File: config.mk
export PLATFORM = asap7
export DESIGN_NAME = ex_muldiv
export DESIGN_NICKNAME = d
export VERILOG_FILES = /design/src/rtl/ex_muldiv.sv
export SDC_FILE = /design/constraint.sdc
export NUM_CORES = 2
export LEC_CHECK = 0
export ABC_AREA = 1
export BUFFER_PORTS_ARGS = -buffer_cell BUFx2_ASAP7_75t_R
export CAP_MARGIN = 30
export CORE_MARGIN = 1.2
export CORE_UTILIZATION = 45
export CORNER = WC
export CTS_CLUSTER_SIZE = 16
export DETAILED_ROUTE_END_ITERATION = 8
export GPL_TIMING_DRIVEN = 0
export MAX_ROUTING_LAYER = M5
export SETUP_SLACK_MARGIN = 15.0
export SLEW_MARGIN = 20
export SYNTH_ARGS = -nofsm -noshare
export SYNTH_HDL_FRONTEND = slang
export SYNTH_SLANG_ARGS = --single-unit
export TNS_END_PERCENT = 100
File: constraint.sdc
# times in ps, capacitances in fF
create_clock -name clk -period 1991 [get_ports clk]
set_input_delay 99.55 -clock clk [delete_from_list [all_inputs] [get_ports clk]]
set_output_delay 99.55 -clock clk [all_outputs]
set_load 1 [all_outputs]
File: src/rtl/ex_muldiv.sv
// Multi-cycle MIPS multiply/divide unit with architectural HI/LO registers.
// Define EX_DIV_EN to build the iterative restoring divider and its DIV state.
module ex_muldiv #(
  parameter int WIDTH = 32
) (
  input  logic             clk,
  input  logic             rst,
  input  logic             start_i,
  input  logic [2:0]       op_i,
  input  logic [WIDTH-1:0] opa_i,
  input  logic [WIDTH-1:0] opb_i,
  input  logic             annul_i,
  output logic             stallreq_o,
  output logic             ready_o,
  output logic [WIDTH-1:0] hi_o,
  output logic [WIDTH-1:0] lo_o
);

  localparam logic [2:0] OP_MULT  = 3'd1;
  localparam logic [2:0] OP_MULTU = 3'd2;
  localparam logic [2:0] OP_MTHI  = 3'd5;
  localparam logic [2:0] OP_MTLO  = 3'd6;
`ifdef EX_DIV_EN
  localparam logic [2:0] OP_DIV   = 3'd3;
  localparam logic [2:0] OP_DIVU  = 3'd4;
  localparam int         CNT_W    = $clog2(WIDTH);

  typedef enum logic [1:0] {S_IDLE, S_MUL, S_DIV, S_DONE} state_t;
`else
  typedef enum logic [1:0] {S_IDLE, S_MUL, S_DONE} state_t;
`endif

  state_t           state;
  logic             ready;
  logic [WIDTH-1:0] hi;
  logic [WIDTH-1:0] lo;
  logic [WIDTH-1:0] res_hi;
  logic [WIDTH-1:0] res_lo;
  logic [WIDTH-1:0] mul_a;
  logic [WIDTH-1:0] mul_b;
  logic             mul_signed;
  logic             long_op;

  function automatic logic [WIDTH-1:0] cond_neg(input logic [WIDTH-1:0] v, input logic neg);
    return neg ? (~v + WIDTH'(1)) : v;
  endfunction

  // Operands are sign- or zero-extended to 2*WIDTH so one multiplier serves both forms.
  logic              sext_a;
  logic              sext_b;
  logic signed [2*WIDTH-1:0] mul_a_ext;
  logic signed [2*WIDTH-1:0] mul_b_ext;
  logic signed [2*WIDTH-1:0] product;

  assign sext_a    = mul_signed & mul_a[WIDTH-1];
  assign sext_b    = mul_signed & mul_b[WIDTH-1];
  assign mul_a_ext = {{WIDTH{sext_a}}, mul_a};
  assign mul_b_ext = {{WIDTH{sext_b}}, mul_b};
  assign product   = mul_a_ext * mul_b_ext;

`ifdef EX_DIV_EN
  logic [WIDTH-1:0] dvs;
  logic [WIDTH-1:0] quot;
  logic [WIDTH-1:0] rem;
  logic [CNT_W-1:0] cnt;
  logic             neg_q;
  logic             neg_r;
  logic [WIDTH:0]   shifted;
  logic [WIDTH:0]   diff;
  logic [WIDTH-1:0] quot_next;
  logic [WIDTH-1:0] rem_next;
  logic             sdiv;

  // quot starts as the dividend magnitude and is shifted out MSB-first into rem.
  assign shifted   = {rem, quot[WIDTH-1]};
  assign diff      = shifted - {1'b0, dvs};
  assign quot_next = {quot[WIDTH-2:0], ~diff[WIDTH]};
  assign rem_next  = diff[WIDTH] ? shifted[WIDTH-1:0] : diff[WIDTH-1:0];
  assign sdiv      = (op_i == OP_DIV);
`endif

  always_comb begin
    long_op = 1'b0;
    case (op_i)
      OP_MULT, OP_MULTU: long_op = 1'b1;
`ifdef EX_DIV_EN
      OP_DIV, OP_DIVU:   long_op = 1'b1;
`endif
      default:           long_op = 1'b0;
    endcase
  end

  assign stallreq_o = ~rst & ~annul_i &
                      (((state == S_IDLE) & start_i & long_op) |
`ifdef EX_DIV_EN
                       (state == S_DIV) |
`endif
                       (state == S_MUL));

  always_ff @(posedge clk) begin
    if (rst) begin
      state      <= S_IDLE;
      ready      <= 1'b0;
      hi         <= '0;
      lo         <= '0;
      res_hi     <= '0;
      res_lo     <= '0;
      mul_a      <= '0;
      mul_b      <= '0;
      mul_signed <= 1'b0;
`ifdef EX_DIV_EN
      dvs        <= '0;
      quot       <= '0;
      rem        <= '0;
      cnt        <= '0;
      neg_q      <= 1'b0;
      neg_r      <= 1'b0;
`endif
    end else begin
      ready <= 1'b0;
      if (annul_i) begin
        state <= S_IDLE;
      end else begin
        case (state)
          S_IDLE: begin
            if (start_i) begin
              case (op_i)
                OP_MULT, OP_MULTU: begin
                  mul_a      <= opa_i;
                  mul_b      <= opb_i;
                  mul_signed <= (op_i == OP_MULT);
                  state      <= S_MUL;
                end
`ifdef EX_DIV_EN
                OP_DIV, OP_DIVU: begin
                  if (opb_i != '0) begin
                    quot  <= cond_neg(opa_i, sdiv & opa_i[WIDTH-1]);
                    dvs   <= cond_neg(opb_i, sdiv & opb_i[WIDTH-1]);
                    rem   <= '0;
                    cnt   <= '0;
                    neg_q <= sdiv & (opa_i[WIDTH-1] ^ opb_i[WIDTH-1]);
                    neg_r <= sdiv & opa_i[WIDTH-1];
                    state <= S_DIV;
                  end else begin
                    res_lo <= '1;
                    res_hi <= opa_i;
                    state  <= S_DONE;
                  end
                end
`endif
                OP_MTHI: hi <= opa_i;
                OP_MTLO: lo <= opa_i;
                default: ;
              endcase
            end
          end
          S_MUL: begin
            res_hi <= product[2*WIDTH-1:WIDTH];
            res_lo <= product[WIDTH-1:0];
            state  <= S_DONE;
          end
`ifdef EX_DIV_EN
          S_DIV: begin
            quot <= quot_next;
            rem  <= rem_next;
            cnt  <= cnt + CNT_W'(1);
            if (cnt == CNT_W'(WIDTH-1)) begin
              res_lo <= cond_neg(quot_next, neg_q);
              res_hi <= cond_neg(rem_next, neg_r);
              state  <= S_DONE;
            end
          end
`endif
          S_DONE: begin
            hi    <= res_hi;
            lo    <= res_lo;
            ready <= 1'b1;
            state <= S_IDLE;
          end
          default: state <= S_IDLE;
        endcase
      end
    end
  end

  assign ready_o = ready;
  assign hi_o    = hi;
  assign lo_o    = lo;

endmodule

==> flow_metrics.tcl <==
set metrics [dict create \
    outcome "completed" \
    fin_crit_sh_pct 96.68 \
    synth_warnings 1 \
    power.leakage_nw 9370 \
    final_util_pct 47.68 \
    clk_latency_ps 121 \
    yosysUniqueCellTypes 36 \
    ys_seq_elements 196 \
    internal-power_w 0.0001784 \
    die_area_mm2 0.001667 \
    combPwrFrac_pct 31.9 \
    seq_area_frac_synth_pct 8.598 \
    seqPwrFrac_pct 33.9 \
    start_util_pct 45.54 \
    m3_length_um 9812 \
    antennaDiodeCount 0 \
    cp-startpoint "mul_signed$_SDFFE_PP0P_" \
    syn_area_um2 664.7 \
    gp_congestion 0.7671 \
    p_clk_share_pct 34.2 \
    nets 7623 \
    cts.sinks 196 \
    grt_setup_unrepaired "false" \
    wl_per_cell_um 2.950 \
    syn_to_final_growth_pct 4.696 \
    reg2regPathDepth 33 \
    synth_ff_type "DFFHQNx1" \
    p_per_area_mw_per_mm2 415.0 \
    syn_nets 7453 \
    fp-row-count 141 \
    rr_startpoint "mul_signed$_SDFFE_PP0P_" \
    drive_above_1_share_pct 23.66 \
    highest_layer "M5" \
    max-clock-path-buffers 2 \
    max-vdd-ir-drop_uv 572.3 \
    fillers 8228 \
    htreeDepth 4 \
    grt_max_degree 21 \
    reg2reg_to "res_hi[31]$_SDFFE_PP0P_" \
    min_period_ps 1925 \
    max_stage_delay_ps 134 \
    start_kind "flip-flop" \
    cts_buffers 17 \
    hold_class "in -> reg" \
    final-hold-violation-count 0 \
    grt_first_pass_wirelength_um 29070 \
    crit_required_ps 2084 \
    finClkSkew_ps 10.95 \
    async_flop_share_pct 0 \
    fin_ws_ps 66.18 \
    die_h_um 40.83 \
    ctsHoldBuffers 0 \
    io_pins 137 \
    synth_cells 6347 \
    cap_violations 0 \
    avgSynthCellArea_um2 0.1047 \
    vias 49310 \
    clkSlewWorstSetupHoldPaths_ps 24 \
    totalWireLength_um 20310 \
    crit_top_cell "INVx1" \
    die_width_um 40.83 \
    port-buffer-count 136 \
    track_usage_pct 19.19 \
    p_sw_w 0.0001010 \
    fmax_mhz 519.5 \
    ant_nets 0 \
    crit_fanout 10 \
    fin_tns_setup_ps 0 \
    post-route-drc-count 0 \
    cts_tree "done" \
    cp-end-kind "flip-flop" \
    drt-pass1-iter-count 4 \
    arrival_ps 2018 \
    place_ws_ps -13.54 \
    worst_pin_slew_ps 274.0 \
    wl_m2_um 6477 \
    setup_viol 0 \
    gr-total-overflow 0 \
    root_buffer "BUFx8" \
    drt_iter0_drc 1182 \
    r2r_slack_ps 66 \
    p_sw_share_pct 34.98 \
    dr_wl_m4_um 3422 \
    worstSetupPathType "reg -> reg" \
    grt_pass1_vias 44590 \
    via_per_inst 7.164 \
    dp_hpwl_um 17630 \
    cp-endpoint "res_hi[31]$_SDFFE_PP0P_" \
    cp_slowest_cell "DFFHQNx1" \
    core_mm2 0.001460 \
    relSlewSlack_pct 14.37 \
    maxSlewViolCount 0 \
]
==> placed cells by master, fill, tap and decap left out, drive strengths merged, types with 5 or more instances in the layout <==
master | synthesis | layout
AND3 | 18 | 18
NOR2 | 1069 | 1069
OR3 | 6 | 6
INV | 2029 | 2032
AND2 | 260 | 260
NAND3 | 6 | 6
MAJ | 5 | 5
AO32 | 54 | 54
AOI21 | 117 | 117
CKINVDC | 0 | 10
OAI21 | 43 | 43
XNOR2 | 48 | 48
AO21 | 188 | 188
DFFHQN | 196 | 196
OA21 | 206 | 206
FA | 1035 | 1035
XOR2 | 354 | 354
OA211 | 66 | 66
BUF | 402 | 572
NAND2 | 218 | 218
OR2 | 8 | 8
AOI221 | 6 | 6
AO221 | 7 | 7
==> critical path, delay by kind of cell, from the launching register on <==
| kind | cells | cell delay [ps] |
|---|---|---|
| flip-flops | 1 | 134 |
| adder cells (fa/ha/maj) | 8 | 710 |
| AND/OR/NAND/NOR | 1 | 54 |
| buffers and inverters | 12 | 524 |
| XOR/XNOR | 2 | 95 |
| AO/OA/AOI/OAI | 10 | 367 |
==> cell type report <==
cell class                 instances  area (um^2)  area share, %
tap                              353        10.29          1.479
clock buffer                      19        5.817         0.8359
multi-input combinational       3720        489.1          70.28
buffer                           402        29.70          4.268
clock inverter                    13        3.645         0.5238
sequential                       196        57.15          8.213
inverter                        2029        88.88          12.77
timing repair buffer             151        11.36          1.632
==> power groups by stage <==
stage	clock, W	sequential, W	combinational (W)
final	0.0000987	0.0000980	0.0000921
after global routing	0.000102	0.0000980	0.0000947
after CTS	0.0000990	0.0000980	0.0000908
after detailed placement	0	0.000101	0.0000906
after global placement	0	0.000101	0.0000901
after floorplan	0	0.000100	0.0000711
==> repair_timing <==
item                       in CTS  in global routing
gates resized for setup         0                  5
setup endpoints to repair       6                  7
setup buffers                   3                  3
pin swaps                       2                  4
==> stage by stage <==
step	total power, W	instances	hold slack [ps]	instance area, um^2
3_3_place_gp	0.0001911	6836	78.06	684.9
5_1_grt	0.0002947	6883	8.218	695.9
4_1_cts	0.0002878	6878	8.049	695.4
2_1_floorplan	0.0001714	6347	75.06	664.7
6_report	0.0002888	6883	12.03	695.9
3_5_place_dp	0.0001916	6843	78.83	685.7
==> layer usage <==
| metal | global-route usage [%] | up-vias |
|---|---|---|
| M1 | - | 15840 |
| M2 | 33.15 | 28850 |
| M3 | 29.90 | 4309 |
| M4 | 6.390 | 312 |
| M5 | 2.609 | 0 |
| M6 | - | 0 |
| M7 | - | - |
==> Yosys cell counts (7+ instances only) <==
library cell / n / area share (%)
OR2x2: 8 / 0.11
XOR2x2: 354 / 8.5
OAI21x1: 43 / 0.75
FAx1: 1035 / 32
AO21x1: 188 / 2.5
AOI21x1: 117 / 2.1
XNOR2x2: 48 / 1.2
BUFx2: 398 / 4.4
AO221x1: 7 / 0.15
NAND2x1: 217 / 2.9
AND3x1: 18 / 0.24
OA211x2: 66 / 1.2
DFFHQNx1: 196 / 8.6
OA21x2: 206 / 3.2
AO32x1: 54 / 0.95
INVx1: 2025 / 13
NOR2x1: 1065 / 14
AND2x2: 258 / 3.4
==> logic make-up (layout without fill, tap and decap cells) <==
kind of cell | count (synthesis) | count (layout) | synth area share (%)
xor+xnor | 402 | 402 | 9.699
fa+ha+maj | 1040 | 1040 | 31.88
simple gates | 1588 | 1588 | 21.04
buf+inv | 2431 | 2614 | 17.82
compound gates | 690 | 690 | 10.96
flops | 196 | 196 | 8.598
==> worst min path at each step <==
stage                                  startpoint                 endpoint  slack (ps)  cells past startpoint
after floorplan           res_lo[10]$_SDFFE_PP0P_  res_lo[10]$_SDFFE_PP0P_          75                      1
after detailed placement  res_lo[10]$_SDFFE_PP0P_  res_lo[10]$_SDFFE_PP0P_          79                      1
after global placement    res_lo[10]$_SDFFE_PP0P_  res_lo[10]$_SDFFE_PP0P_          78                      1
after global routing                          rst    state[0]$_SDFFE_PP0P_           8                      2
after CTS                                     rst    state[0]$_SDFFE_PP0P_           8                      2
final                                         rst    state[0]$_SDFFE_PP0P_          12                      2
==> sequential cells by signal, summed over array words and instances, names as in the netlist <==
signal / cells
mul_a: 32
res_lo: 32
res_hi: 32
lo_o: 32
state: 2
hi_o: 32
ready_o: 1
mul_b: 32
mul_signed: 1
Note: power is estimated with default switching activity, not from simulation.
